This design was run with a modified .lib file in place of the original IHP SG13G2 PDK's. Gate delays, capacitances and power were changed (see the excerpt below), so these are not the results of the original IHP SG13G2. The PDK's .lef, .gds and wire RC files are unchanged.

`src/rtl/regfile_wb_arbiter.sv`:
```
// Writeback arbiter: up to two of three requesters (ALU, load, move/imm) win the two register-file write ports each cycle, round-robin.
// Latency: a grant accepted at edge N is driven on Rd_*/Rs_* during the cycle after edge N.
// Backpressure: Req_Ready is combinational; Hold/Reset or a port or address conflict leaves a request pending.
//
// Ports:
//   Clock, Reset (sync, active-high), Hold (grant nothing this cycle)
//   Req_Valid/Req_Addr/Req_Data/Req_Ready : three packed requester lanes, lane i at [i*W +: W]
//   Rd_Wen/Rd_WAddr/Rd_WData              : register-file write port A (first grant)
//   Rs_Wen/Rs_WAddr/Rs_WData              : register-file write port B (second grant)
//   Err_Addr                              : one-cycle pulse after an out-of-range request was consumed
module regfile_wb_arbiter #(
    parameter int DATA_W   = 16,
    parameter int ADDR_W   = 7,
    parameter int NUM_REGS = 16
) (
    input  logic                  Clock,
    input  logic                  Reset,
    input  logic                  Hold,
    input  logic [2:0]            Req_Valid,
    input  logic [3*ADDR_W-1:0]   Req_Addr,
    input  logic [3*DATA_W-1:0]   Req_Data,
    output logic [2:0]            Req_Ready,
    output logic                  Rd_Wen,
    output logic [ADDR_W-1:0]     Rd_WAddr,
    output logic [DATA_W-1:0]     Rd_WData,
    output logic                  Rs_Wen,
    output logic [ADDR_W-1:0]     Rs_WAddr,
    output logic [DATA_W-1:0]     Rs_WData,
    output logic                  Err_Addr
);

    // One extra bit so NUM_REGS == 2**ADDR_W still compares correctly.
    localparam logic [ADDR_W:0] NUM_REGS_CMP = (ADDR_W+1)'(NUM_REGS);

    logic [1:0]        rr;

    logic [ADDR_W-1:0] addr_arr [0:2];
    logic [DATA_W-1:0] data_arr [0:2];
    logic [2:0]        out_of_range;

    logic              a_grant;
    logic [1:0]        a_sel;
    logic              b_grant;
    logic [1:0]        b_sel;
    logic              err_nxt;
    logic              consumed;
    logic [1:0]        last_idx;

    always_comb begin
        for (int i = 0; i < 3; i++) begin
            addr_arr[i]     = Req_Addr[i*ADDR_W +: ADDR_W];
            data_arr[i]     = Req_Data[i*DATA_W +: DATA_W];
            out_of_range[i] = ({1'b0, addr_arr[i]} >= NUM_REGS_CMP);
        end
    end

    // Scan from the round-robin pointer. Out-of-range requests are swallowed
    // without taking a port; in-range ones fill A then B, and B may not alias
    // A's address so the register file never sees two writes to one register.
    always_comb begin
        logic [2:0] sum;
        logic [1:0] idx;
        Req_Ready = '0;
        a_grant   = 1'b0;
        a_sel     = 2'd0;
        b_grant   = 1'b0;
        b_sel     = 2'd0;
        err_nxt   = 1'b0;
        consumed  = 1'b0;
        last_idx  = rr;
        sum       = '0;
        idx       = '0;
        if (!Reset && !Hold) begin
            for (int k = 0; k < 3; k++) begin
                sum = {1'b0, rr} + 3'(k);
                idx = (sum >= 3'd3) ? 2'(sum - 3'd3) : sum[1:0];
                if (Req_Valid[idx]) begin
                    if (out_of_range[idx]) begin
                        Req_Ready[idx] = 1'b1;
                        err_nxt        = 1'b1;
                        consumed       = 1'b1;
                        last_idx       = idx;
                    end else if (!a_grant) begin
                        Req_Ready[idx] = 1'b1;
                        a_grant        = 1'b1;
                        a_sel          = idx;
                        consumed       = 1'b1;
                        last_idx       = idx;
                    end else if (!b_grant && (addr_arr[idx] != addr_arr[a_sel])) begin
                        Req_Ready[idx] = 1'b1;
                        b_grant        = 1'b1;
                        b_sel          = idx;
                        consumed       = 1'b1;
                        last_idx       = idx;
                    end
                end
            end
        end
    end

    // Ports keep their last address/data when idle; only Wen drops.
    always_ff @(posedge Clock) begin
        if (Reset) begin
            rr       <= 2'd0;
            Rd_Wen   <= 1'b0;
            Rd_WAddr <= '0;
            Rd_WData <= '0;
            Rs_Wen   <= 1'b0;
            Rs_WAddr <= '0;
            Rs_WData <= '0;
            Err_Addr <= 1'b0;
        end else begin
            Rd_Wen   <= a_grant;
            Rs_Wen   <= b_grant;
            Err_Addr <= err_nxt;
            if (a_grant) begin
                Rd_WAddr <= addr_arr[a_sel];
                Rd_WData <= data_arr[a_sel];
            end
            if (b_grant) begin
                Rs_WAddr <= addr_arr[b_sel];
                Rs_WData <= data_arr[b_sel];
            end
            if (consumed) begin
                rr <= (last_idx == 2'd2) ? 2'd0 : last_idx + 2'd1;
            end
        end
    end

endmodule

```
`config.mk`:
```
export PLATFORM = ihp-sg13g2
export DESIGN_NAME = regfile_wb_arbiter
export DESIGN_NICKNAME = d
export VERILOG_FILES = /design/src/rtl/regfile_wb_arbiter.sv
export SDC_FILE = /design/constraint.sdc
export NUM_CORES = 1
export LEC_CHECK = 0
export BUFFER_PORTS_ARGS = -buffer_cell sg13g2_buf_4
export CAP_MARGIN = 10
export CORE_ASPECT_RATIO = 0.9
export CORE_UTILIZATION = 45
export DETAILED_ROUTE_END_ITERATION = 10
export LIB_FILES = /design/modified/sg13g2_stdcell_typ_1p20V_25C.lib
export PLACE_DENSITY = 0.68
export SLEW_MARGIN = 20
export SYNTH_ARGS = -nofsm -noshare
export SYNTH_HDL_FRONTEND = slang
export SYNTH_SLANG_ARGS = --single-unit
export TNS_END_PERCENT = 20
```
`constraint.sdc`:
```
create_clock -name Clock -period 17.9 [get_ports Clock]
set_input_delay 5.37 -clock Clock [delete_from_list [all_inputs] [get_ports Clock]]
set_output_delay 5.37 -clock Clock [all_outputs]
set_load 0.005 [all_outputs]
```
`ihp-sg13g2_excerpts/config.mk`:
```
# Some lines of ihp-sg13g2/config.mk
# The design's config.mk overrides what is set with ?=.
export DONT_USE_CELLS += \
sg13g2_lgcp_1 \
sg13g2_sighold \
sg13g2_slgcp_1 \
sg13g2_dfrbp_2
export IO_PLACER_V ?= Metal2
export IO_PLACER_H ?= Metal3
export MIN_ROUTING_LAYER    ?= Metal2
export MAX_ROUTING_LAYER    ?= Metal5
```
`ihp-sg13g2_excerpts/tech.lef`:
```
# Some lines of ihp-sg13g2/lef/sg13g2_tech.lef
LAYER Metal2
  TYPE ROUTING ;
  DIRECTION VERTICAL ;
  PITCH 0.48 ;
  WIDTH 0.20 ;
END Metal2
LAYER Metal3
  TYPE ROUTING ;
  DIRECTION HORIZONTAL ;
  PITCH 0.42 ;
  WIDTH 0.20 ;
END Metal3
LAYER Metal4
  TYPE ROUTING ;
  DIRECTION VERTICAL ;
  PITCH 0.48 ;
  WIDTH 0.20 ;
END Metal4
LAYER Metal5
  TYPE ROUTING ;
  DIRECTION HORIZONTAL ;
  PITCH 0.42 ;
  WIDTH 0.20 ;
END Metal5
# Some lines of ihp-sg13g2/lef/sg13g2_stdcell.lef
SITE CoreSite
  CLASS CORE ;
  SIZE 0.48 BY 3.78 ;
END CoreSite
```
`ihp-sg13g2_excerpts/setRC.tcl`:
```
# Some lines of ihp-sg13g2/setRC.tcl
# Resistance in kohm and capacitance in pF, per um of wire. Final timing uses extracted values instead.
set_layer_rc -layer Metal2 -resistance 2.53519E-03 -capacitance 1.69121E-04
set_layer_rc -layer Metal3 -resistance 1.54329E-03 -capacitance 1.82832E-04
set_layer_rc -layer Metal4 -resistance 6.31424E-04 -capacitance 1.66454E-04
set_layer_rc -layer Metal5 -resistance 6.84051E-04 -capacitance 8.57431E-05
set_wire_rc -signal -resistance 2.07259E-03 -capacitance 1.73072E-04
set_wire_rc -clock -resistance 2.48603E-03 -capacitance 1.44812E-04
```
`ihp-sg13g2_excerpts/modified/cells.lib`:
```
/* Modified .lib (not the original IHP SG13G2 values) */
/* An excerpt, not the whole library; the values are the modified ones that the flow read. Cells:
   for some kinds of gate, the type with the most instances after synthesis of the first run. It
   also covers part of the worst setup path after synthesis of the first run. Delay tables are given
   for some arcs of that path, cut to the rows and columns near its slews and loads. Where several
   tables fit an arc's edges, the slowest sets its delay; tables that set no delay on this path are
   left out. The other tables are samples, cut to their first index points. Other cells, attributes
   and tables are omitted. */
/* /design/modified/sg13g2_stdcell_typ_1p20V_25C.lib (modified) */
library (sg13g2_stdcell_typ_1p20V_25C) {
  delay_model : table_lookup;
  capacitive_load_unit (1,pf);
  leakage_power_unit : "1pW";
  time_unit : "1ns";
  voltage_unit : "1V";
  input_threshold_pct_fall : 50;
  input_threshold_pct_rise : 50;
  nom_voltage : 1.2;
  output_threshold_pct_fall : 50;
  output_threshold_pct_rise : 50;
  slew_lower_threshold_pct_fall : 20;
  slew_lower_threshold_pct_rise : 20;
  slew_upper_threshold_pct_fall : 80;
  slew_upper_threshold_pct_rise : 80;
  power_lut_template (POWER_7x7ds1) {
    variable_1 : input_transition_time;
    variable_2 : total_output_net_capacitance;
  }
  lu_table_template (TIMING_DELAY_7x7ds1) {
    variable_1 : input_net_transition;
    variable_2 : total_output_net_capacitance;
  }
  power_lut_template (passive_POWER_7x1ds1) {
    variable_1 : input_transition_time;
  }
  cell (sg13g2_a221oi_1) {
    area : 14.5152;
    pin (Y) {
      direction : "output";
      function : "!((A1*A2)+(B1*B2)+C1)";
      timing () {
        related_pin : "B2";
        timing_sense : negative_unate;
        timing_type : combinational;
        when : "(A1 * !A2 * B1 * !C1)";
        cell_rise (TIMING_DELAY_7x7ds1) {
          index_1 ("0.0186, 0.0966");
          index_2 ("0.001, 0.0234, 0.039");
          values ( \
            "0.163151, 0.466488, 0.675113", \
            "0.207126, 0.513137, 0.722268" \
          );
        }
      }
    }
    pin (A1) {
      direction : "input";
      capacitance : 0.0034412;
    }
    pin (A2) {
      direction : "input";
      capacitance : 0.00348287;
    }
    pin (B1) {
      direction : "input";
      capacitance : 0.00339245;
    }
    pin (B2) {
      direction : "input";
      capacitance : 0.00350388;
    }
    pin (C1) {
      direction : "input";
      capacitance : 0.00331284;
    }
  }
  cell (sg13g2_a22oi_1) {
    area : 10.8486;
    cell_leakage_power : 220.795;
    pin (Y) {
      direction : "output";
      function : "!((A1*A2)+(B1*B2))";
    }
    pin (A1) {
      direction : "input";
      capacitance : 0.00360019;
    }
    pin (A2) {
      direction : "input";
      capacitance : 0.003591;
    }
    pin (B1) {
      direction : "input";
      capacitance : 0.00352393;
    }
    pin (B2) {
      direction : "input";
      capacitance : 0.00349785;
    }
  }
  cell (sg13g2_and2_1) {
    area : 9.072;
    cell_leakage_power : 199.535;
    pin (X) {
      direction : "output";
      function : "(A*B)";
      timing () {
        related_pin : "B";
        timing_sense : positive_unate;
        timing_type : combinational;
        cell_rise (TIMING_DELAY_7x7ds1) {
          index_1 ("0.0966, 0.174");
          index_2 ("0.001, 0.0234, 0.039");
          values ( \
            "0.15878, 0.267406, 0.335494", \
            "0.191662, 0.302156, 0.370333" \
          );
        }
      }
    }
    pin (A) {
      direction : "input";
      capacitance : 0.00325448;
    }
    pin (B) {
      direction : "input";
      capacitance : 0.00324623;
    }
  }
  cell (sg13g2_buf_1) {
    area : 7.2576;
    cell_leakage_power : 145.618;
    pin (X) {
      direction : "output";
      function : "A";
    }
    pin (A) {
      direction : "input";
      capacitance : 0.00235393;
    }
  }
  cell (sg13g2_buf_2) {
    area : 9.072;
    pin (X) {
      direction : "output";
      function : "A";
      timing () {
        related_pin : "A";
        timing_sense : positive_unate;
        timing_type : combinational;
        cell_rise (TIMING_DELAY_7x7ds1) {
          index_1 ("0.0186, 0.0966, 0.174");
          index_2 ("0.001, 0.0468");
          values ( \
            "0.0841024, 0.189303", \
            "0.140263, 0.247085", \
            "0.1766, 0.285643" \
          );
        }
      }
    }
    pin (A) {
      direction : "input";
      capacitance : 0.00272403;
    }
  }
  cell (sg13g2_dfrbpq_1) {
    area : 48.9888;
    cell_leakage_power : 913.824;
    pin (Q) {
      direction : "output";
      function : "IQ";
      timing () {
        related_pin : "CLK";
        timing_sense : non_unate;
        timing_type : rising_edge;
        cell_rise (TIMING_DELAY_7x7ds1) {
          index_1 ("0.0186, 0.0966");
          index_2 ("0.001, 0.0234");
          values ( \
            "0.204769, 0.290238", \
            "0.253987, 0.34021" \
          );
        }
      }
    }
    pin (CLK) {
      direction : "input";
      capacitance : 0.0026312;
      internal_power () {
        rise_power (passive_POWER_7x1ds1) {
          index_1 ("0.0186, 0.0966, 0.174");
          values ( \
            "0.0115991, 0.0111935, 0.0112212" \
          );
        }
      }
    }
    pin (D) {
      direction : "input";
      capacitance : 0.00134864;
    }
    pin (RESET_B) {
      direction : "input";
      capacitance : 0.00483233;
    }
    ff (IQ,IQN) {
      clear : "RESET_B'";
      clocked_on : "CLK";
      next_state : "D";
    }
  }
  cell (sg13g2_inv_1) {
    area : 5.4432;
    cell_leakage_power : 90.0946;
    pin (Y) {
      direction : "output";
      function : "!(A)";
      timing () {
        related_pin : "A";
        timing_sense : negative_unate;
        timing_type : combinational;
        cell_rise (TIMING_DELAY_7x7ds1) {
          index_1 ("0.0186, 0.0966");
          index_2 ("0.001, 0.0234");
          values ( \
            "0.0222099, 0.0916887", \
            "0.0430201, 0.137569" \
          );
        }
      }
      internal_power () {
        related_pin : "A";
        rise_power (POWER_7x7ds1) {
          index_1 ("0.0186, 0.0966");
          index_2 ("0.001, 0.0234");
          values ( \
            "0.00173094, 0.00222588", \
            "0.00173043, 0.00195037" \
          );
        }
      }
    }
    pin (A) {
      direction : "input";
      capacitance : 0.00335492;
    }
  }
  cell (sg13g2_mux2_1) {
    area : 18.144;
    cell_leakage_power : 332.558;
    pin (X) {
      direction : "output";
      function : "(!S*A0)+(S*A1)";
      timing () {
        related_pin : "A0";
        timing_sense : positive_unate;
        timing_type : combinational;
        cell_rise (TIMING_DELAY_7x7ds1) {
          index_1 ("0.0186, 0.0966");
          index_2 ("0.001, 0.0234, 0.039");
          values ( \
            "0.110423, 0.209128, 0.27117", \
            "0.16006, 0.25923, 0.321407" \
          );
        }
      }
      internal_power () {
        related_pin : "S";
        rise_power (POWER_7x7ds1) {
          index_1 ("0.0186, 0.0966, 0.174");
          index_2 ("0.001, 0.0234, 0.039");
          values ( \
            "0.0087137, 0.00907908, 0.00910548", \
            "0.00862601, 0.00897286, 0.00902892", \
            "0.00859606, 0.00887494, 0.00893408" \
          );
        }
      }
    }
    pin (A0) {
      direction : "input";
      capacitance : 0.00247469;
    }
    pin (A1) {
      direction : "input";
      capacitance : 0.0025673;
    }
    pin (S) {
      direction : "input";
      capacitance : 0.00449478;
    }
  }
  cell (sg13g2_nand2_1) {
    area : 7.2576;
    cell_leakage_power : 142.18;
    pin (Y) {
      direction : "output";
      function : "!(A*B)";
    }
    pin (A) {
      direction : "input";
      capacitance : 0.00271277;
    }
    pin (B) {
      direction : "input";
      capacitance : 0.00279943;
    }
  }
  cell (sg13g2_nand3_1) {
    area : 9.072;
    pin (Y) {
      direction : "output";
      function : "!(A*B*C)";
      timing () {
        related_pin : "B";
        timing_sense : negative_unate;
        timing_type : combinational;
        cell_rise (TIMING_DELAY_7x7ds1) {
          index_1 ("0.0186, 0.0966");
          index_2 ("0.001, 0.0234");
          values ( \
            "0.0354446, 0.111714", \
            "0.0684564, 0.163708" \
          );
        }
      }
    }
    pin (A) {
      direction : "input";
      capacitance : 0.00270698;
    }
    pin (B) {
      direction : "input";
      capacitance : 0.00282892;
    }
    pin (C) {
      direction : "input";
      capacitance : 0.00280042;
    }
  }
  cell (sg13g2_nand4_1) {
    area : 10.8864;
    pin (Y) {
      direction : "output";
      function : "!(A*B*C*D)";
      timing () {
        related_pin : "D";
        timing_sense : negative_unate;
        timing_type : combinational;
        cell_fall (TIMING_DELAY_7x7ds1) {
          index_1 ("0.0186, 0.0966");
          index_2 ("0.001, 0.0234");
          values ( \
            "0.0995476, 0.313068", \
            "0.130553, 0.347982" \
          );
        }
      }
    }
    pin (A) {
      direction : "input";
      capacitance : 0.00269877;
    }
    pin (B) {
      direction : "input";
      capacitance : 0.00282972;
    }
    pin (C) {
      direction : "input";
      capacitance : 0.00284733;
    }
    pin (D) {
      direction : "input";
      capacitance : 0.00281938;
    }
  }
  cell (sg13g2_nor2_1) {
    area : 7.2576;
    cell_leakage_power : 87.0697;
    pin (Y) {
      direction : "output";
      function : "!(A+B)";
    }
    pin (A) {
      direction : "input";
      capacitance : 0.00285824;
    }
    pin (B) {
      direction : "input";
      capacitance : 0.00274392;
    }
  }
  cell (sg13g2_nor3_2) {
    area : 16.3296;
    pin (Y) {
      direction : "output";
      function : "!(A+B+C)";
      timing () {
        related_pin : "B";
        timing_sense : negative_unate;
        timing_type : combinational;
        cell_rise (TIMING_DELAY_7x7ds1) {
          index_1 ("0.0186, 0.0966, 0.174");
          index_2 ("0.001, 0.0468");
          values ( \
            "0.0614626, 0.255925", \
            "0.0847814, 0.283564", \
            "0.0986147, 0.308441" \
          );
        }
      }
    }
    pin (A) {
      direction : "input";
      capacitance : 0.00541411;
    }
    pin (B) {
      direction : "input";
      capacitance : 0.00540669;
    }
    pin (C) {
      direction : "input";
      capacitance : 0.00523754;
    }
  }
  cell (sg13g2_o21ai_1) {
    area : 9.072;
    cell_leakage_power : 124.107;
    pin (Y) {
      direction : "output";
      function : "!((A1+A2)*B1)";
      timing () {
        related_pin : "A1";
        timing_sense : negative_unate;
        timing_type : combinational;
        cell_fall (TIMING_DELAY_7x7ds1) {
          index_1 ("0.0966, 0.174");
          index_2 ("0.001, 0.0234");
          values ( \
            "0.0981043, 0.236584", \
            "0.120447, 0.276439" \
          );
        }
      }
    }
    pin (A1) {
      direction : "input";
      capacitance : 0.00340527;
    }
    pin (A2) {
      direction : "input";
      capacitance : 0.00337401;
    }
    pin (B1) {
      direction : "input";
      capacitance : 0.00324173;
    }
  }
  cell (sg13g2_or2_1) {
    area : 9.072;
    cell_leakage_power : 166.598;
    pin (X) {
      direction : "output";
      function : "(A+B)";
      timing () {
        related_pin : "A";
        timing_sense : positive_unate;
        timing_type : combinational;
        cell_rise (TIMING_DELAY_7x7ds1) {
          index_1 ("0.0186, 0.0966, 0.174");
          index_2 ("0.001, 0.0234");
          values ( \
            "0.0884957, 0.192075", \
            "0.146843, 0.251244", \
            "0.18447, 0.290236" \
          );
        }
      }
    }
    pin (A) {
      direction : "input";
      capacitance : 0.00251812;
    }
    pin (B) {
      direction : "input";
      capacitance : 0.00234306;
    }
  }
  cell (sg13g2_tiehi) {
    area : 7.2576;
    cell_leakage_power : 89.4218;
    pin (L_HI) {
      direction : "output";
      function : "1";
    }
  }
  cell (sg13g2_xnor2_1) {
    area : 14.5152;
    cell_leakage_power : 202.558;
    pin (Y) {
      direction : "output";
      function : "!(A^B)";
      timing () {
        related_pin : "A";
        timing_sense : non_unate;
        timing_type : combinational;
        cell_rise (TIMING_DELAY_7x7ds1) {
          index_1 ("0.0186, 0.0966, 0.174");
          index_2 ("0.001, 0.0234, 0.039");
          values ( \
            "0.0663632, 0.227426, 0.337143", \
            "0.0999641, 0.266671, 0.376832", \
            "0.120838, 0.300568, 0.41168" \
          );
        }
      }
    }
    pin (A) {
      direction : "input";
      capacitance : 0.00607153;
    }
    pin (B) {
      direction : "input";
      capacitance : 0.00549537;
    }
  }
}
```
# results with the modified .lib
# Use of the excerpt's cells after synthesis of the first run
# lib_cell count total_area_um2
set synth_cells_by_type {}
lappend synth_cells_by_type {inv_1 87 473.6}
lappend synth_cells_by_type {mux2_1 77 1397.1}
lappend synth_cells_by_type {nand2_1 54 391.9}
lappend synth_cells_by_type {dfrbpq_1 51 2498.4}
lappend synth_cells_by_type {o21ai_1 41 372.0}
lappend synth_cells_by_type {a22oi_1 39 423.1}
lappend synth_cells_by_type {nand3_1 34 308.4}
lappend synth_cells_by_type {a221oi_1 32 464.5}
lappend synth_cells_by_type {buf_1 32 232.2}
lappend synth_cells_by_type {nor2_1 29 210.5}
lappend synth_cells_by_type {nand4_1 18 196.0}
lappend synth_cells_by_type {buf_2 18 163.3}
lappend synth_cells_by_type {xnor2_1 14 203.2}
lappend synth_cells_by_type {and2_1 13 117.9}
lappend synth_cells_by_type {or2_1 6 54.4}
lappend synth_cells_by_type {nor3_2 3 49.0}
lappend synth_cells_by_type {tiehi 1 7.3}
lappend synth_cells_by_type {{other types (16)} 100 1239.2}
lappend synth_cells_by_type {total 649 8802.0}

# Worst setup path after synthesis of the first run, arc by arc
# Ideal clock, no wire load.
dict set report synth_launch {
  path_kind {input-to-output}
  input_arrival_ns 5.3700
}
# lib_cell arc edge_in_out input_slew_ns output_load_pF cell_delay_ns t_out_ns
set synth_arcs {}
lappend synth_arcs {buf_2 A->X fall->fall 0.0000 0.0277 0.1321 5.5021}
lappend synth_arcs {nor3_2 B->Y fall->rise 0.0810 0.0206 0.1649 5.6670}
lappend synth_arcs {nand3_1 C->Y rise->fall 0.1596 0.0027 0.1294 5.7964}
lappend synth_arcs {buf_2 A->X fall->fall 0.0915 0.0149 0.1709 5.9674}
lappend synth_arcs {nand3_1 B->Y fall->rise 0.0568 0.0054 0.0685 6.0358}
lappend synth_arcs {buf_2 A->X rise->rise 0.0666 0.0309 0.1881 6.2239}
lappend synth_arcs {o21ai_1 A1->Y rise->fall 0.1112 0.0034 0.1177 6.3416}
lappend synth_arcs {a221oi_1 B2->Y fall->rise 0.0798 0.0157 0.3984 6.7400}
lappend synth_arcs {a21o_1 A1->X rise->rise 0.4003 0.0150 0.3620 7.1020}
lappend synth_arcs {and2_1 B->X rise->rise 0.1228 0.0063 0.1958 7.2978}
lappend synth_arcs {nand4_1 D->Y rise->fall 0.0676 0.0031 0.1396 7.4374}
lappend synth_arcs {and4_1 D->X fall->fall 0.1210 0.0050 0.2109 7.6482}
dict set report synth_capture {
  arrival_ns 7.6482
  required_ns 12.5300
  path_slack_ns 4.8818
}

# results with the modified .lib
==> run_results.csv, run 1 <==
group,metric,value,unit
final_layout,stdcell_count,835,
sta,fin_hold_ws,0.401,ns
grt,grt.total_usage,0.0984,
power,p_per_area,25.9,nW/um^2
clocking,cts_max_level,3,
yosys,synth-simple-area-share,0.206,
floorplanning,dieArea,30600,um^2
grt,grt_overflow_total,0,
floorplanning,io_pins,127,
grt,grt_antenna_before_repair,0,
place,io_buffers,126,
final_layout,drive_gt1_frac,0.172,
sta,final-setup-viol-count,0,
detailed_routing,drtIter0Drc,446,
clocking,cts_tree,"done",
clocking,cts_hold_buf,0,
hold_path,hold_path_class,"flop to flop",
worst_setup_path,startpoint,"Req_Addr[13]",
clocking,clock_latency,0.29,ns
final_layout,fillCellCount,1091,
yosys,synth_comb_area_leader,"simple AND/OR/NAND/NOR gates",
detailed_routing,antenna_left,0,
yosys,netlist_area,8800,um^2
yosys,synth.distinct_cells,33,
power,ir_worst_vdd,1020,uV
worst_setup_path,required,12.53,ns
final_layout,syn2layout_area_growth,25.0,%
place,globalplace.congestion,0.538,
clocking,cts_setup_buffers,0,
sta,worst_pin_slew,0.587,ns
yosys,ys.warnings.count,1,
worst_setup_path,path_class,"input port to output pin",
sta,drv_fanout,0,
clocking,cts_sinks,51,
sta,period_share,0.792,
sta,rsz0062_at_grt,"false",
sta,slew_viol_final,0,
yosys,avgSynthCellArea,13.6,um^2
place,place_inst,821,
hold_path,hold_path_startpoint,"Rd_WData[0]",
worst_setup_path,cp_max_fo,8,
yosys,synthMuxAreaShare,0.163,
detailed_routing,drt_wl_total,22400,um
sta,slew-limit-headroom,0.766,
sta,fin_crit,14.17,ns
worst_setup_path,critical_path_arrival,8.80,ns
worst_setup_path,r2r_start,"rr[0]",
floorplanning,die_w,182,um
yosys,synthXorXnorAreaFrac,0.0363,
sta,finClkSkew,0.00825,ns
clocking,clockBufferDepth,2,
run_status,status,"finished, final reports clean",
power,leakage,835,nW
detailed_routing,viasPerCell,6.17,
clocking,cts_resized,0,
place,dp_slack,3.89,ns
place,dpl_cell_area,10700,um^2
grt,grt_max_degree,9,
final_layout,finalNetCount,907,
floorplanning,die_h,168,um
detailed_routing,wl_per_cell,26.8,um
yosys,synth_compound_area_frac,0.179,
grt,grt_first_pass_wirelength,35400,um
floorplanning,start_util,0.466,
floorplanning,core_area,18900,um^2
floorplanning,nWellTaps,0,
yosys,seq_area_frac_synth,0.284,
yosys,synthCells,649,
final_layout,stdcell_area,11000,um^2
final_layout,diodes,0,
run,cap_viol_max_count,0,
worst_setup_path,startpoint_type,"input port",
place,hpwl,18600,um
sta,finalWorstSetupSlack,3.73,ns
clocking,root_buffer,"buf_8",
yosys,ys_ff_latch,51,
sta,fmax,70.6,MHz
floorplanning,fp-row-count,34,
grt,grt_pass1_vias,5186,
worst_setup_path,setup.worst_path.end_class,"output pin",
sta,hold_violations,0,
detailed_routing,first_pass_iters,5,
detailed_routing,drc_errors,0,
sta,finalSetupTns,0,ns
clocking,numCtsBuffers,9,
clocking,cts.clk_slew.worst_paths,0.05,ns
detailed_routing,vias,5152,
critical path: stages:
cell,delay [ns]
buf_4,0.10
nor3_1,0.23
buf_1,0.35
nand3_1,0.33
nand3_1,0.21
buf_1,0.29
o21ai_1,0.16
a221oi_1,0.56
a21o_1,0.44
and2_1,0.23
nand4_1,0.16
and4_1,0.24
buf_4,0.13
metrics by stage:
step / util / power [W]
floorplan: - / 0.000206
global placement: 0.569 / 0.000224
detailed placement: 0.569 / 0.000225
CTS: 0.583 / 0.000285
global route: 0.583 / 0.000296
finish: 0.583 / 0.000285
worst paths after layout:
path / end / slack (ns) / cells after the start
max: Req_Ready[2] / 3.73 / 13
max reg2reg: Rs_WData[13] / 12.43 / 17
min: Rd_WData[0] / 0.40 / 2
min reg2reg: Rd_WData[0] / 0.40 / 2
placed cells by master (no fill, tap or decap):
cell type,count
buf_1,59
nand2_1,54
buf_2,5
a221oi_1,32
nor2b_1,10
nor3_1,15
buf_4,126
nor4_1,3
mux2_1,77
a22oi_1,39
a21o_1,9
a21oi_1,22
tiehi,51
nand4_1,18
or4_1,1
nand2b_1,5
and2_1,13
and4_1,2
nand3_1,34
and3_1,6
buf_8,9
inv_1,87
dfrbpq_1,51
xor2_1,8
or2_1,6
nor2_1,29
o21ai_1,41
mux4_1,1
or3_1,4
nor2b_2,1
xnor2_1,14
nor3_2,3
sequential cells by signal, indices dropped and copies added, names as in the netlist:
| signal | flops |
|---|---|
| Rd_WAddr | 7 |
| Rs_WAddr | 7 |
| Rs_WData | 16 |
| Err_Addr | 1 |
| rr | 2 |
| Rd_WData | 16 |
| Rs_Wen | 1 |
| Rd_Wen | 1 |
power breakdown:
part	internal, W	switching (W)
registers	0.000165	0.00000117
clock network	0.0000311	0.0000295
logic	0.0000241	0.0000331
per-layer routing:
metal | global-route usage | vias to the layer above | wire length (um)
Metal5 | 0 | - | 0
Metal2 | 0.242 | 2381 | 11400
Metal1 | - | 2613 | -
Metal3 | 0.159 | 158 | 10400
Metal4 | 0.00132 | 0 | 629
area by class of cell:
class                   count  area [um^2]  area share
inverters                  87          474      0.0430
repair buffers            185         2260       0.205
multi-input cells         447         5150       0.468
clock buffers              14          258      0.0234
tie cells                  51          370      0.0336
flip-flops and latches     51         2500       0.227
cells in the mapped netlist, drive strengths merged:
library cell	number	area, um^2
nor2b	11	103
nor3	18	185
dfrbpq	51	2500
tiehi	1	7.26
xnor2	14	203
mux4	1	38.1
xor2	8	116
a21o	9	114
nand3	34	308
and4	2	29.0
or3	4	50.8
buf	63	679
inv	87	474
a22oi	39	423
nand2b	5	45.4
nand2	54	392
and3	6	76.2
a21oi	22	200
mux2	77	1400
a221oi	32	464
and2	13	118
or4	1	14.5
nand4	18	196
nor4	3	32.7
nor2	29	210
or2	6	54.4
o21ai	41	372
cells by family (layout without fill, tap and decap cells):
group	after synthesis	after routing
xor+xnor	22	22
simple gates	204	204
mux	78	78
buf+inv	150	286
other cells	1	51
compound gates	143	143
flops	51	51
Power figures use the tool's default switching activity.
==> inputs of run 2 (changes only) <==
--- a/config.mk
+++ b/config.mk
@@ -5,13 +5,14 @@
 export SDC_FILE = /design/constraint.sdc
 export NUM_CORES = 1
 export LEC_CHECK = 0
+export ABC_AREA = 1
 export BUFFER_PORTS_ARGS = -buffer_cell sg13g2_buf_4
 export CAP_MARGIN = 10
 export CORE_ASPECT_RATIO = 0.9
 export CORE_UTILIZATION = 45
 export DETAILED_ROUTE_END_ITERATION = 10
 export LIB_FILES = /design/modified/sg13g2_stdcell_typ_1p20V_25C.lib
-export PLACE_DENSITY = 0.68
+export PLACE_DENSITY = 0.71
 export SLEW_MARGIN = 20
 export SYNTH_ARGS = -nofsm -noshare
 export SYNTH_HDL_FRONTEND = slang
==> constraint.sdc (replaced) <==
create_clock -name Clock -period 12.8 [get_ports Clock]
set_input_delay 3.84 -clock Clock [delete_from_list [all_inputs] [get_ports Clock]]
set_output_delay 3.84 -clock Clock [all_outputs]
set_load 0.005 [all_outputs]
# results with the modified .lib
==> run 2 against run 1 <==
Sequential share of layout area up 0.34 points. Cell area is 1.5% lower. Via count shrank 1.0%. Count of clock-buffer cells in the layout stayed put. Clock power up 40%. Synthesized area is 3.9% lower. Combinational power rose by 49%. Global-route usage down 0.21 points. Synthesized cell count grew 13%. Worst hold slack got worse by 0.041 ns. Die area shrank 3.1%. Register-to-register slack worse by 3.3 ns. Critical endpoint is now Req_Ready[0]. Largest cell class unchanged. Highest routed layer unchanged.
==> run_results.csv, run 2 <==
group,metric,value,unit
place,globalplace.congestion,0.547,
place,dp_slack,2.77,ns
power,leakage,796,nW
sta,final-setup-viol-count,0,
floorplanning,nWellTaps,0,
detailed_routing,drc_errors,0,
clocking,cts_setup_buffers,0,
sta,slew_viol_final,0,
clocking,cts_max_level,3,
sta,slew-limit-headroom,0.737,
detailed_routing,wl_per_cell,22.6,um
final_layout,syn2layout_area_growth,28.2,%
sta,fin_crit,10.07,ns
final_layout,finalNetCount,1009,
sta,worst_pin_slew,0.660,ns
grt,grt_first_pass_wirelength,32900,um
clocking,cts_sinks,51,
clocking,numCtsBuffers,9,
sta,finalWorstSetupSlack,2.73,ns
place,hpwl,17600,um
detailed_routing,drt_wl_total,21200,um
grt,grt_pass1_vias,5195,
clocking,cts_hold_buf,0,
clocking,root_buffer,"buf_8",
grt,grt_overflow_total,0,
grt,grt_max_degree,9,
yosys,yosysMostFrequentCell,"nor2_1",
final_layout,fillCellCount,1097,
place,io_buffers,126,
yosys,netlist_area,8460,um^2
yosys,synth.distinct_cells,27,
floorplanning,fp-row-count,34,
run,cap_viol_max_count,0,
power,p_per_area,37.8,nW/um^2
detailed_routing,first_pass_iters,4,
sta,hold_violations,0,
yosys,synthCells,735,
clocking,cts.clk_slew.worst_paths,0.05,ns
yosys,ys.warnings.count,1,
worst_setup_path,cp_max_fo,7,
yosys,avgSynthCellArea,11.5,um^2
yosys,synthTopCellsByArea,"dfrbpq_1 30%, nor2_1 11%, nor3_1 9.2%",
final_layout,diodes,0,
final_layout,final_common_cell,"nor2_1",
worst_setup_path,critical_path_arrival,6.23,ns
sta,period_share,0.787,
yosys,synth_flop_cell,"dfrbpq_1",
clocking,clockBufferDepth,2,
worst_setup_path,required,8.96,ns
yosys,ys_ff_latch,51,
floorplanning,dieArea,29600,um^2
clocking,clock_latency,0.29,ns
sta,rsz0062_at_grt,"false",
floorplanning,die_w,180,um
worst_setup_path,startpoint_type,"input port",
detailed_routing,viasPerCell,5.44,
sta,fmax,99.3,MHz
worst_setup_path,setup.worst_path.end_class,"output pin",
floorplanning,die_h,165,um
yosys,netlist.area_leader.share,0.295,
detailed_routing,metal2_length,10500,um
final_layout,drive_gt1_frac,0.249,
detailed_routing,antenna_left,0,
hold_path,hold_path_class,"flop to flop",
grt,grt.total_usage,0.0963,
floorplanning,core_area,18500,um^2
yosys,seq_area_frac_synth,0.295,
run_status,status,"finished, final reports clean",
detailed_routing,dr_wl_metal3,9920,um
yosys,synth_largest_area_cell,"dfrbpq_1",
yosys,synthTopCellsByCount,"133 x nor2_1, 100 x inv_1, 86 x nor3_1",
final_layout,top_regs,"Rd_WData: 16 flops, Rs_WData: 16 flops",
detailed_routing,vias,5098,
final_layout,layout_common_cells,"133 x nor2_1, 126 x buf_4, 100 x inv_1",
detailed_routing,drtIter0Drc,407,
detailed_routing,wl_metal4,717,um
clocking,cts_tree,"done",
floorplanning,io_pins,127,
power,ir_worst_vdd,360,uV
worst_setup_path,path_class,"input port to output pin",
floorplanning,start_util,0.457,
detailed_routing,top_layer_used,"Metal4",
grt,grt_antenna_before_repair,0,
sta,finalSetupTns,0,ns
clocking,cts_resized,0,
sta,finClkSkew,0.00644,ns
sta,drv_fanout,0,
[run 2: final timing paths]
check          startpoint            to  slack [ns]  cells past startpoint
min           Rs_WAddr[5]   Rs_WAddr[5]        0.36                      2
min reg2reg   Rs_WAddr[5]   Rs_WAddr[5]        0.36                      2
max          Req_Addr[13]  Req_Ready[0]        2.73                     23
max reg2reg         rr[0]   Rd_WData[0]        9.10                     22
[run 2: cell families (layout without fill, tap and decap cells)]
kind of cell	after synthesis	in the layout	synth area share
buf+inv	146	298	0.123
xor+xnor	3	3	0.00515
simple gates	442	442	0.467
compound gates	92	92	0.109
other cells	1	51	0.000858
flops	51	51	0.295
[run 2: per-stage QoR]
step                      power, W  cells   util  hold WS, ns  instance area (um^2)
after detailed placement  0.000326    923  0.572        0.341                 10600
after global routing      0.000426    937  0.586        0.377                 10800
after floorplan           0.000294    785      -        0.331                  8820
final                     0.000409    937  0.586        0.360                 10800
after global placement    0.000325    923  0.572        0.337                 10600
after CTS                 0.000410    937  0.586        0.363                 10800
[run 2: layout make-up]
| class | instances | area, um^2 | area share |
|---|---|---|---|
| Tie cell | 51 | 370 | 0.0341 |
| Timing Repair Buffer | 177 | 2200 | 0.203 |
| Inverter | 107 | 602 | 0.0556 |
| Multi-Input combinational cell | 537 | 4910 | 0.453 |
| Sequential cell | 51 | 2500 | 0.230 |
| Clock buffer | 14 | 258 | 0.0238 |
[run 2: routing by layer]
layer   vias to the layer above  GRT usage
Metal1                     2700          -
Metal5                        -          0
Metal3                      147      0.160
Metal4                        0    0.00185
Metal2                     2251      0.230
[run 2: worst max-delay path: stages]
cell and delay (ns):
buf_4 0.09, nor3_1 0.22, nor2_1 0.07, nor2_1 0.08, nand2_2 0.11, nor2_2 0.13, inv_2 0.06, nor2_2 0.12
nor2_2 0.11, nand2_2 0.08, buf_1 0.24, nor2_1 0.07, nor2b_1 0.06, nor2_1 0.03, nor3_1 0.10, nand2_1 0.12
nor2_2 0.09, nor2_1 0.05, nor3_1 0.14, nor2_1 0.08, nand2_1 0.07, a21oi_1 0.11, buf_4 0.15
[run 2: where the power goes]
part / internal [W] / switching, W / total, W
Sequential: 0.000235 / 0.00000293 / 0.000238
Clock: 0.0000435 / 0.0000415 / 0.0000856
Combinational: 0.0000398 / 0.0000456 / 0.0000855
Total: 0.000319 / 0.0000900 / 0.000409
==> inputs of run 3 (changes only) <==
--- a/config.mk
+++ b/config.mk
@@ -12,7 +12,7 @@
 export CORE_UTILIZATION = 45
 export DETAILED_ROUTE_END_ITERATION = 10
 export LIB_FILES = /design/modified/sg13g2_stdcell_typ_1p20V_25C.lib
-export PLACE_DENSITY = 0.71
+export PLACE_DENSITY = 0.68
 export SLEW_MARGIN = 20
 export SYNTH_ARGS = -nofsm -noshare
 export SYNTH_HDL_FRONTEND = slang
==> constraint.sdc (replaced) <==
create_clock -name Clock -period 9.6 [get_ports Clock]
set_input_delay 2.88 -clock Clock [delete_from_list [all_inputs] [get_ports Clock]]
set_output_delay 2.88 -clock Clock [all_outputs]
set_load 0.005 [all_outputs]
# results with the modified .lib
==> run 3 against run 2 <==
Global-route usage increased by 0.091 points. Critical path type unchanged. Flip-flop and latch count unchanged. Die area unchanged. Combinational power increased by 33%. Highest routed layer is now Metal5. Largest cell class unchanged. Worst hold slack got worse by 0.0015 ns.
==> run_results.csv, run 3 (synthesis results as in run 2) <==
group,metric,value,unit
power,switching_power,0.000120,W
clocking,numCtsBuffers,9,
power,pwr-share-seq,0.582,
sta,slew_viol_final,0,
run_status,status,"finished, final reports clean",
detailed_routing,viasPerCell,5.43,
grt,grt_overflow_total,0,
floorplanning,nWellTaps,0,
sta,finalWorstSetupSlack,1.41,ns
power,p_comb_frac,0.209,
final_layout,post-route-util,0.587,
final_layout,register_area,2500,um^2
worst_setup_path,slowest_stage,"buf_1",
detailed_routing,vias,5097,
worst_setup_path,crit_top_cell,"nor2_1",
final_layout,finalNetCount,1011,
clocking,cts_sinks,51,
floorplanning,dieArea,29600,um^2
sta,finalSetupTns,0,ns
worst_setup_path,cp.buffers_inverters,4,
worst_setup_path,required,6.72,ns
sta,fmax,122,MHz
final_layout,drive_gt1_frac,0.248,
hold_path,hold_path_class,"flop to flop",
detailed_routing,metal2_length,10300,um
detailed_routing,dr_wl_metal3,10000,um
clocking,clock_latency,0.29,ns
worst_setup_path,setup.worst_path.end_class,"output pin",
sta,final-setup-viol-count,0,
clocking,cts_max_level,3,
sta,finClkSkew,0.00487,ns
final_layout,final_common_cell,"nor2_1",
final_layout,multiInputGateArea,4910,um^2
sta,worst_pin_slew,0.622,ns
power,ir_worst_vdd,928,uV
detailed_routing,first_pass_iters,5,
place,place_inst,925,
worst_setup_path,cp_max_fo,8,
grt,grt_first_pass_wirelength,33200,um
detailed_routing,drc_errors,0,
final_layout,syn2layout_area_growth,28.3,%
sta,rsz0062_at_grt,"false",
worst_setup_path,max_stage_delay,0.25,ns
power,netSwitchingFraction,0.220,
final_layout,stdcell_count,939,
worst_setup_path,path_cells,"buf_4 -> nor3_1 -> nor2_1 -> nor2_1 -> nand2_2 -> nor2_2 -> inv_2 -> nor2_2 -> nor2_2 -> nand2_2 -> buf_1 -> nor2_1 -> nor2b_1 -> nor2_1 -> nor3_1 -> nand2_1 -> nor2_2 -> nor2_1 -> nor3_1 -> nor2_1 -> nand2_1 -> a21oi_1 -> buf_4",
floorplanning,core_area,18500,um^2
detailed_routing,drt_wl_total,21100,um
worst_setup_path,path_class,"input port to output pin",
grt,grt_max_degree,9,
grt,grt.total_usage,0.0972,
final_layout,top_regs,"Rd_WData: 16 flops, Rs_WData: 16 flops",
run,cap_viol_max_count,0,
power,power.internal,0.000425,W
clocking,root_buffer,"buf_8",
sta,hold_violations,0,
place,hpwl,17800,um
sta,fin_crit,8.19,ns
clocking,clockBufferDepth,2,
final_layout,layout_common_cells,"133 x nor2_1, 126 x buf_4, 100 x inv_1",
floorplanning,die_w,180,um
detailed_routing,drtIter0Drc,317,
place,globalplace.congestion,0.534,
sta,slew-limit-headroom,0.752,
floorplanning,fp-row-count,34,
place,io_buffers,126,
grt,grt_antenna_before_repair,0,
floorplanning,start_util,0.457,
clocking,cts.clk_slew.worst_paths,0.05,ns
final_layout,diodes,0,
power,p_clk_frac,0.209,
clocking,cts_tree,"done",
worst_setup_path,ff2ff_path_depth,30,
worst_setup_path,critical_path_arrival,5.31,ns
sta,drv_fanout,0,
clocking,cts_hold_buf,0,
detailed_routing,antenna_left,0,
hold_path,holdPathStages,2,
detailed_routing,wl_per_cell,22.5,um
worst_setup_path,startpoint_type,"input port",
grt,grt_pass1_vias,5299,
detailed_routing,wl_metal4,751,um
place,dp_slack,1.47,ns
clocking,cts_resized,0,
floorplanning,io_pins,127,
worst_setup_path,cp_top_family,"simple AND/OR/NAND/NOR gates",
power,leakage,788,nW
final_layout,fillCellCount,1113,
worst_setup_path,cp_num_cells,23,
sta,period_share,0.853,
power,p_per_area,50.3,nW/um^2
clocking,cts_setup_buffers,0,
floorplanning,die_h,165,um
run 3: path summary, 6_finish.rpt:
kind | slack (ns) | from | endpoint
worst max-delay path | 1.41 | Req_Addr[13] | Req_Ready[0]
worst max register to register | 5.75 | rr[1] | Rs_WData[10]
worst min register to register | 0.36 | Rs_WAddr[5] | Rs_WAddr[5]
worst min-delay path | 0.36 | Rs_WAddr[5] | Rs_WAddr[5]
run 3: layer usage:
layer,vias to the layer above,part of all wire,global-route usage
Metal1,2702,-,-
Metal3,147,0.47,0.165
Metal2,2243,0.49,0.228
Metal5,-,0.00066,0
Metal4,5,0.036,0.00231
run 3: worst min-delay path, cell delays in order (launching register included):
cell      delay (ns)
dfrbpq_1        0.25
inv_1           0.04
nor3_1          0.03
run 3: metrics by stage:
step / total power (W) / area, um^2 / hold slack (ns)
finish: 0.000546 / 10900 / 0.358
global route: 0.000571 / 10900 / 0.386
CTS: 0.000549 / 10900 / 0.359
detailed placement: 0.000435 / 10600 / 0.338
global placement: 0.000434 / 10600 / 0.337
floorplan: 0.000392 / 8820 / 0.331
run 3: power groups by stage:
stage               Sequential [W]  Combinational (W)  Clock [W]
floorplan                 0.000321          0.0000713          0
global placement          0.000322           0.000111          0
detailed placement        0.000322           0.000113          0
CTS                       0.000318           0.000113   0.000118
global route              0.000318           0.000127   0.000125
finish                    0.000318           0.000114   0.000114
run 3: layout make-up:
cell class,count,share of cell area
Multi-Input combinational cell,537,0.453
Inverter,107,0.0555
Sequential cell,51,0.230
Clock buffer,14,0.0237
Timing Repair Buffer,179,0.204
Tie cell,51,0.0341
